<file path="config.mk">
export PLATFORM = ihp-sg13g2
export DESIGN_NAME = gpcfg_reg_bank
export DESIGN_NICKNAME = d
export VERILOG_FILES = /design/src/rtl/gpcfg_pkg.sv /design/src/rtl/gpcfg_reg_slice.sv /design/src/rtl/gpcfg_reg_bank.sv
export SDC_FILE = /design/constraint.sdc
export NUM_CORES = 1
export LEC_CHECK = 0
export ABC_AREA = 1
export BUFFER_PORTS_ARGS = -buffer_cell sg13g2_buf_2
export CORE_AREA = 17 17 293 296
export CTS_CLUSTER_DIAMETER = 200
export DETAILED_ROUTE_END_ITERATION = 8
export DIE_AREA = 0 0 310 313
export GPL_ROUTABILITY_DRIVEN = 0
export PLACE_DENSITY = 0.69
export SLEW_MARGIN = 20
export SYNTH_ARGS = -nofsm -noshare
export SYNTH_HDL_FRONTEND = slang
export SYNTH_SLANG_ARGS = --single-unit
</file>
<file path="constraint.sdc">
create_clock -name hclk -period 1.1 [get_ports hclk]
set_clock_uncertainty 0.1 [all_clocks]
set_input_delay 0 -clock hclk [delete_from_list [all_inputs] [get_ports hclk]]
set_output_delay 0 -clock hclk [all_outputs]
set_load 0.05 [all_outputs]
</file>
<file path="src/rtl/gpcfg_pkg.sv">
// Shared constants and address decode helper for the gpcfg register bank.
package gpcfg_pkg;

    localparam int REG_W = 32;

    // Per-register access modes, two bits each in REG_MODE.
    localparam logic [1:0] MODE_RW  = 2'd0;
    localparam logic [1:0] MODE_RO  = 2'd1;
    localparam logic [1:0] MODE_W1C = 2'd2;
    localparam logic [1:0] MODE_W1P = 2'd3;

    typedef struct packed {
        logic       hit;
        logic [5:0] idx;
    } dec_t;

    // Map a 16-bit byte address onto a word index.
    // A hit needs the address to be at or above the base, word aligned,
    // and inside the bank.
    function automatic dec_t decode_addr(
        input logic [15:0]  addr,
        input logic [15:0]  base,
        input int unsigned  num_regs
    );
        logic [15:0] off;
        dec_t        d;
        off   = addr - base;
        d.hit = (addr >= base) && (off[1:0] == 2'b00) &&
                (32'(off[15:2]) < num_regs);
        d.idx = off[7:2];
        return d;
    endfunction

endpackage

</file>
<file path="src/rtl/gpcfg_reg_slice.sv">
// One 32-bit register of the gpcfg bank; behaviour fixed by the MODE parameter.
module gpcfg_reg_slice
    import gpcfg_pkg::*;
#(
    parameter logic [1:0]       MODE      = MODE_RW,
    parameter logic [REG_W-1:0] RESET_VAL = '0
) (
    input  logic             i_clk,
    input  logic             i_rst_n,
    input  logic             i_wr_hit,
    input  logic [3:0]       i_byte_en,
    input  logic [REG_W-1:0] i_wdata,
    input  logic [REG_W-1:0] i_hw_val,
    input  logic [REG_W-1:0] i_hw_set,
    output logic [REG_W-1:0] o_q,
    output logic             o_wr_pulse
);

    // Pulse registers must never come out of reset asserted.
    localparam logic [REG_W-1:0] RST_EFF = (MODE == MODE_W1P) ? '0 : RESET_VAL;

    logic [REG_W-1:0] r_q;
    logic             r_wr_pulse;
    logic [REG_W-1:0] w_lane_sel;
    logic [REG_W-1:0] w_wr_bits;
    logic [REG_W-1:0] w_next;

    // Expand the byte enables into a bit mask, gated by the write hit.
    always_comb begin
        w_lane_sel = '0;
        if (i_wr_hit) begin
            w_lane_sel = {{8{i_byte_en[3]}}, {8{i_byte_en[2]}},
                          {8{i_byte_en[1]}}, {8{i_byte_en[0]}}};
        end
        w_wr_bits = i_wdata & w_lane_sel;
    end

    // Next-state per access mode.
    always_comb begin
        w_next = r_q;
        case (MODE)
            MODE_RW:  w_next = (r_q & ~w_lane_sel) | w_wr_bits;
            MODE_RO:  w_next = r_q;
            // Hardware set is OR-ed in after the clear so a same-cycle set wins.
            MODE_W1C: w_next = (r_q & ~w_wr_bits) | i_hw_set;
            // Only lives for the cycle after the write; back-to-back writes keep it high.
            MODE_W1P: w_next = w_wr_bits;
            default:  w_next = r_q;
        endcase
    end

    // Register state update.
    always_ff @(posedge i_clk or negedge i_rst_n) begin
        if (!i_rst_n) begin
            r_q <= RST_EFF;
        end else begin
            r_q <= w_next;
        end
    end

    // Write strobe fires for any accepted write with at least one lane, in every mode.
    always_ff @(posedge i_clk or negedge i_rst_n) begin
        if (!i_rst_n) begin
            r_wr_pulse <= 1'b0;
        end else begin
            r_wr_pulse <= i_wr_hit && (|i_byte_en);
        end
    end

    // Read-only registers reflect the live hardware value, not stored state.
    assign o_q        = (MODE == MODE_RO) ? i_hw_val : r_q;
    assign o_wr_pulse = r_wr_pulse;

endmodule

</file>
<file path="src/rtl/gpcfg_reg_bank.sv">
// Parametrised bank of 32-bit config/status registers with registered reads and irq.
module gpcfg_reg_bank
    import gpcfg_pkg::*;
#(
    parameter int unsigned                  NUM_REGS  = 8,
    parameter logic [15:0]                  BASE_ADDR = 16'h0000,
    parameter logic [2*NUM_REGS-1:0]        REG_MODE  = {NUM_REGS{2'b00}},
    parameter logic [REG_W*NUM_REGS-1:0]    RESET_VAL = {NUM_REGS{32'h0}},
    parameter logic [REG_W*NUM_REGS-1:0]    IRQ_MASK  = {NUM_REGS{32'h0}}
) (
    input  logic                        hclk,
    input  logic                        hresetn,
    input  logic                        wr_en,
    input  logic                        rd_en,
    input  logic [3:0]                  byte_en,
    input  logic [31:0]                 wr_addr,
    input  logic [31:0]                 rd_addr,
    input  logic [31:0]                 wdata,
    input  logic [REG_W*NUM_REGS-1:0]   hw_val,
    input  logic [REG_W*NUM_REGS-1:0]   hw_set,
    output logic [REG_W*NUM_REGS-1:0]   cfg_regs,
    output logic [NUM_REGS-1:0]         wr_pulse,
    output logic [31:0]                 rdata,
    output logic                        rd_valid,
    output logic                        irq
);

    dec_t                w_wr_dec;
    dec_t                w_rd_dec;
    logic [REG_W-1:0]    w_cfg [NUM_REGS];
    logic [NUM_REGS-1:0] w_wr_hit;
    logic [NUM_REGS-1:0] w_irq_src;
    logic [REG_W-1:0]    w_rd_word;
    logic [31:0]         r_rdata;
    logic                r_rd_valid;
    logic                r_irq;
    logic                w_unused_addr;

    // Only the low 16 address bits are decoded.
    assign w_unused_addr = ^{wr_addr[31:16], rd_addr[31:16]};

    assign w_wr_dec = decode_addr(wr_addr[15:0], BASE_ADDR, NUM_REGS);
    assign w_rd_dec = decode_addr(rd_addr[15:0], BASE_ADDR, NUM_REGS);

    genvar gi;
    generate
        for (gi = 0; gi < NUM_REGS; gi++) begin : g_reg
            localparam logic [1:0] G_MODE = REG_MODE[2*gi +: 2];

            assign w_wr_hit[gi] = wr_en && w_wr_dec.hit && (w_wr_dec.idx == 6'(gi));

            gpcfg_reg_slice #(
                .MODE      (G_MODE),
                .RESET_VAL (RESET_VAL[REG_W*gi +: REG_W])
            ) u_slice (
                .i_clk      (hclk),
                .i_rst_n    (hresetn),
                .i_wr_hit   (w_wr_hit[gi]),
                .i_byte_en  (byte_en),
                .i_wdata    (wdata),
                .i_hw_val   (hw_val[REG_W*gi +: REG_W]),
                .i_hw_set   (hw_set[REG_W*gi +: REG_W]),
                .o_q        (w_cfg[gi]),
                .o_wr_pulse (wr_pulse[gi])
            );

            assign cfg_regs[REG_W*gi +: REG_W] = w_cfg[gi];

            // Only sticky status bits contribute to the interrupt.
            assign w_irq_src[gi] = (G_MODE == MODE_W1C) &&
                                   (|(w_cfg[gi] & IRQ_MASK[REG_W*gi +: REG_W]));
        end
    endgenerate

    // Read mux on current state, so a colliding write is not visible to the read.
    always_comb begin
        w_rd_word = '0;
        if (w_rd_dec.hit) begin
            for (int i = 0; i < int'(NUM_REGS); i++) begin
                if (w_rd_dec.idx == 6'(i)) begin
                    w_rd_word = w_cfg[i];
                end
            end
        end
    end

    // Registered read data; holds its value between reads.
    always_ff @(posedge hclk or negedge hresetn) begin
        if (!hresetn) begin
            r_rdata    <= '0;
            r_rd_valid <= 1'b0;
        end else begin
            r_rd_valid <= rd_en;
            if (rd_en) begin
                r_rdata <= w_rd_word;
            end
        end
    end

    // Registered interrupt reduction over masked sticky bits.
    always_ff @(posedge hclk or negedge hresetn) begin
        if (!hresetn) begin
            r_irq <= 1'b0;
        end else begin
            r_irq <= |w_irq_src;
        end
    end

    assign rdata    = r_rdata;
    assign rd_valid = r_rd_valid;
    assign irq      = r_irq;

endmodule
</file>
### Word-level counts from Yosys, hierarchy flattened

Index checks and enable logic that the tools add are counted.

* register bits after elaboration: 297
* input bits: 616
* output and inout port bits: 298
* word-level logic and storage cells: 107

* order comparisons: 2
* equal/unequal tests: 14
* muxes and demuxes: 17
* bitwise logic cells: 32
* reduce and logical (&&, ||, !) cells: 24

Operators by type and width (count)
* two-way mux 32 bit: 17
* bitwise AND 32 bit: 16
* inverter 32 bit: 8
* bitwise OR 32 bit: 8
* == test 6 x 3 -> 1 bit (second input constant): 8
* < comparator 14 x 4 -> 1 bit (second input constant): 2
* == test 6 x 2 -> 1 bit (second input constant): 4
* logical AND 1 bit: 19
* == test 6 x 1 -> 1 bit (second input constant): 2
* zero test 6 bit: 2
* zero test 2 bit: 2
* OR reduction 4 bit: 1

### Logic depth before layout (Yosys ltp)

* word-level depth: 10
* mapped depth: 12
* depth with buffers taken out: 9

### Cells and area by module

A second synthesis with hierarchy kept.

* cells, all modules: 1871
* area, all modules: 29195.5 um2

By module, submodules not included
* gpcfg_reg_slice: times used 8, cells each 145, area an instance 2654.5 um2, seq. area each 1616.6 um2
* gpcfg_reg_bank: times used 1, cells each 711, area an instance 7959.8 um2, seq. area each 1616.6 um2

### Worst setup path before layout

OpenSTA, ideal clock, no wires.

* kind: input port to flip-flop
* start point: input port wr_addr[6]
* end point: register g_reg[0].u_slice.r_q[10]
* library setup time: 0.118 ns
* arrival time: 0.708 ns
* data required time: 0.882 ns
* setup slack: 0.174 ns
* cell stages on the path: 9
* buffers on the path: 3
* path through: or2_1 > nor2_2 > nand3_1 > buf_4 > nor2_2 > buf_8 > buf_8 > nand3_1 > nand2_1

* word-level cells in the longest chain between the ends: 8
* elaborated cells on any way between the ends: 10
* those cells by class: 1 x order compare; 1 x mux; 4 x bitwise; 4 x reduce/logical

Ends and longest elaborated chain
* from (decl): line gpcfg_reg_bank.sv:16 `input logic [31:0] wr_addr,`
* < comparator 14 x 4 -> 1 bit: line gpcfg_pkg.sv:29 `(32'(off[15:2]) < num_regs);`
* logical AND 1 bit: line gpcfg_pkg.sv:28 `d.hit = (addr >= base) && (off[1:0] == 2'b00) &&`
* logical AND 1 bit: line gpcfg_reg_bank.sv:50 `assign w_wr_hit[gi] = wr_en && w_wr_dec.hit && (w_wr_dec.idx == 6'(gi));`
* logical AND 1 bit *: line gpcfg_reg_bank.sv:50
* two-way mux 32 bit *: line gpcfg_reg_slice.sv:31 `if (i_wr_hit) begin`
* inverter 32 bit: line gpcfg_reg_slice.sv:42 `MODE_RW: w_next = (r_q & ~w_lane_sel) | w_wr_bits;`
* bitwise AND 32 bit: line gpcfg_reg_slice.sv:42
* bitwise OR 32 bit *: line gpcfg_reg_slice.sv:42
* to (signal assigned): line gpcfg_reg_slice.sv:57 `r_q <= w_next;`
* to (decl): line gpcfg_reg_slice.sv:22 `logic [REG_W-1:0] r_q;`

Mark *: on every way between the ends. The rest lies on a longest branch, timed or not.
A chain may end at the register's enable or synchronous reset.

### Final worst setup path

* start point: input port rd_addr[0]
* end point: register r_rdata[8] (netlist: rdata[8])

* word-level cells in the longest chain between the ends: 3

Ends and longest elaborated chain
* from (decl): line gpcfg_reg_bank.sv:17 `input logic [31:0] rd_addr,`
* zero test 2 bit: line gpcfg_pkg.sv:28
* logical AND 1 bit: line gpcfg_pkg.sv:28
* two-way mux 32 bit: line gpcfg_reg_bank.sv:78 `if (w_rd_dec.hit) begin`
* to (signal assigned): line gpcfg_reg_bank.sv:95 `r_rdata <= w_rd_word;`
* to (decl): line gpcfg_reg_bank.sv:34 `logic [31:0] r_rdata;`

Every way passes these cells.

==> flow_summary.toml <==
[status]
status = "finished clean"

[setup_path]
startpoint_type = "primary input"
cp_max_fo = 5
cp.required_ns = 1.20
critPathCaptureType = "flip-flop"
crit_arrival_ns = 1.17
crit_type = "in2reg"

[timing]
finalWorstSetupSlack_ns = 0.0321
hold_slack_ns = 0.0619
period_needed_ns = 1.07
finalCritPeriodShare_pct = 97.1
timing_hold_violations_final = 0
worst_pin_slew_ns = 0.240
max_freq_mhz = 936
max_slew_margin_pct = 90.4
fanout_violations = 0
maxSlewViolCount = 0
finalSetupViolations = 0

[floorplanning]
die_w_microns = 310
start_util_pct = 36.8
num_tap_cells = 0
die_h_microns = 313
die_area_sq_um = 97000
coreArea_sq_um = 76000
boundaryPins = 914
num_rows = 73

[placed_design]
dpl_worst_slack_ns = -0.221
numPortBuffers = 368
dp_hpwl_mm = 72.4

[pwr]
power_leakage_nw = 2710
p_per_area_nw_per_um2 = 680
vdd_drop_max_mv = 53.6

[flow_run]
maxCapViolCount = 0

[routing]
drt-pass1-iter-count = 5
vias = 15800
wire_per_inst_microns = 35.4
viasPerCell = 6.19
ant_nets = 0
drc = 0
drt_iter0_drc = 1148
wl_mm = 90.6

[clock_tree]
cts_buffers = 47
clk_pin_slew_worst_paths_ns = 0.03
clockRootBuffer = "buf_8"
cts_buffer_depth = 3
htree_levels = 3
cts_tree = "done"
clk_latency_ns = 0.33
cts.sinks = 297

[synth]
avgSynthCellArea_sq_um = 14.7
ys_ff_latch = 297
ys_seq_area_share_pct = 52.0
synth_cell_type_count = 18
netlist_area_sq_um = 28000
yosys_warnings = 1
synthCells = 1900
syn-num-nets = 2516

[cells_and_area]
drive_above_1_share_pct = 25.7
area_delta_synth_final_pct = 31.5
nFillCells = 4508
num_antenna_cells = 0
fin_nets = 3175
fin_util_pct = 48.4

[global_routing]
grtUsageTotal_pct = 11.9
antenna_found_initial = 1
grt_overflow_total = 0
grt_pass1_wl_mm = 130
grt_pass1_vias = 15600
grt_max_degree = 9

[min_path]
hold_class = "in2reg"
-- worst max-delay path: stages --
cell and delay (ns):
dlygate4sd3_1 0.39, buf_2 0.09, nor4_1 0.13, nand2_1 0.09
nor2_2 0.12, buf_4 0.15, buf_1 0.08, nand2_1 0.07
nand2_1 0.05
-- registers in the layout (all words and copies together) (netlist names) --
signal / flops
rdata: 32
g.u_slice.o_wr_pulse: 8
g.u_slice.o_q: 256
rd_valid: 1
-- area by class of cell --
class	instances	area, sq um	area share, %
Clock inverter	1	5.44	0.0148
Sequential cell	297	14500	39.5
Clock buffer	50	2070	5.63
Tie cell	1	7.26	0.0197
Inverter	10	56.2	0.153
Timing Repair Buffer	768	8700	23.6
Multi-Input combinational cell	1434	11400	31.0
-- synth_stat cells --
library cell	n	area, sq um
nand2_1	871	6320
inv_1	9	49.0
nor2_1	75	544
or2_1	1	9.07
nor2_2	14	152
nor3_1	10	90.7
buf_1	87	631
buf_8	45	1060
nand2_2	33	359
inv_2	1	7.26
nand3_1	423	3840
nor4_2	1	21.8
dfrbpq_1	297	14500
buf_4	7	102
tielo	1	7.26
buf_2	19	172
nor2b_1	5	45.4
nor4_1	1	10.9
-- cells by family after synthesis --
kind of cell	synth area share [%]
buf+inv	7.23
flops	52.0
other cells	0.0259
simple gates	40.7
-- timing repair --
item / 4_1_cts / 5_1_grt
hold endpoints to repair: 276 / 1
setup buffers: 0 / 2
resized for setup: 0 / 3
hold buffers: 57 / 1
endpoints found under the setup margin: 0 / 25
-- placed cells by master, fill, tap and decap left out, types with 10 or more instances in the layout --
master and n:
nand2_1 871, dfrbpq_1 297, dlygate4sd3_1 58, nor2_2 15, buf_2 436, nor2_1 74
buf_16 49, nand3_1 423, inv_1 10, buf_8 84, nand2_2 33, buf_1 153
buf_4 38
-- layer usage --
metal | share of wire, % | vias to the layer above | wire [microns] | global-route usage [%]
Metal5 | 0.13 | - | 118 | 0.00349
Metal4 | 5.4 | 21 | 4920 | 0.453
Metal3 | 45 | 676 | 41000 | 19.2
Metal2 | 49 | 7492 | 44600 | 28.9
Metal1 | - | 7651 | - | -
-- final timing paths --
kind | to | slack, ns | start | cells after the start
setup reg to reg | rdata[1]$_DFFE_PN0P_ | 0.19 | g_reg[5].u_slice.o_q[1]$_DFF_PN0_ | 6
min in group asynchronous | g_reg[2].u_slice.o_wr_pulse$_DFF_PN0_ | 0.21 | hresetn | 2
max in group asynchronous | g_reg[7].u_slice.o_q[4]$_DFF_PN0_ | 0.22 | hresetn | 5
setup / recovery | rdata[8]$_DFFE_PN0P_ | 0.03 | rd_addr[0] | 9
hold reg to reg | rdata[22]$_DFFE_PN0P_ | 0.19 | rdata[22]$_DFFE_PN0P_ | 2
hold / removal | g_reg[6].u_slice.o_wr_pulse$_DFF_PN0_ | 0.06 | wr_addr[4] | 6
-- per-stage QoR --
step / setup TNS (ns) / instances / instance area [sq um] / total power (W)
2_1_floorplan: 0 / 1900 / 28000 / 0.0150
3_3_place_gp: -32.74 / 2449 / 33700 / 0.0156
3_5_place_dp: -35.81 / 2450 / 33700 / 0.0156
4_1_cts: 0 / 2558 / 36700 / 0.0250
5_1_grt: -0.00907 / 2561 / 36800 / 0.0255
6_report: 0 / 2561 / 36800 / 0.0250
-- report_power, final --
part | switching [W] | internal (W)
clock network | 0.00336 | 0.00600
logic | 0.000631 | 0.000411
registers | 0.000000443 | 0.0146
total | 0.00399 | 0.0210
(Power assumes the default switching activity.)
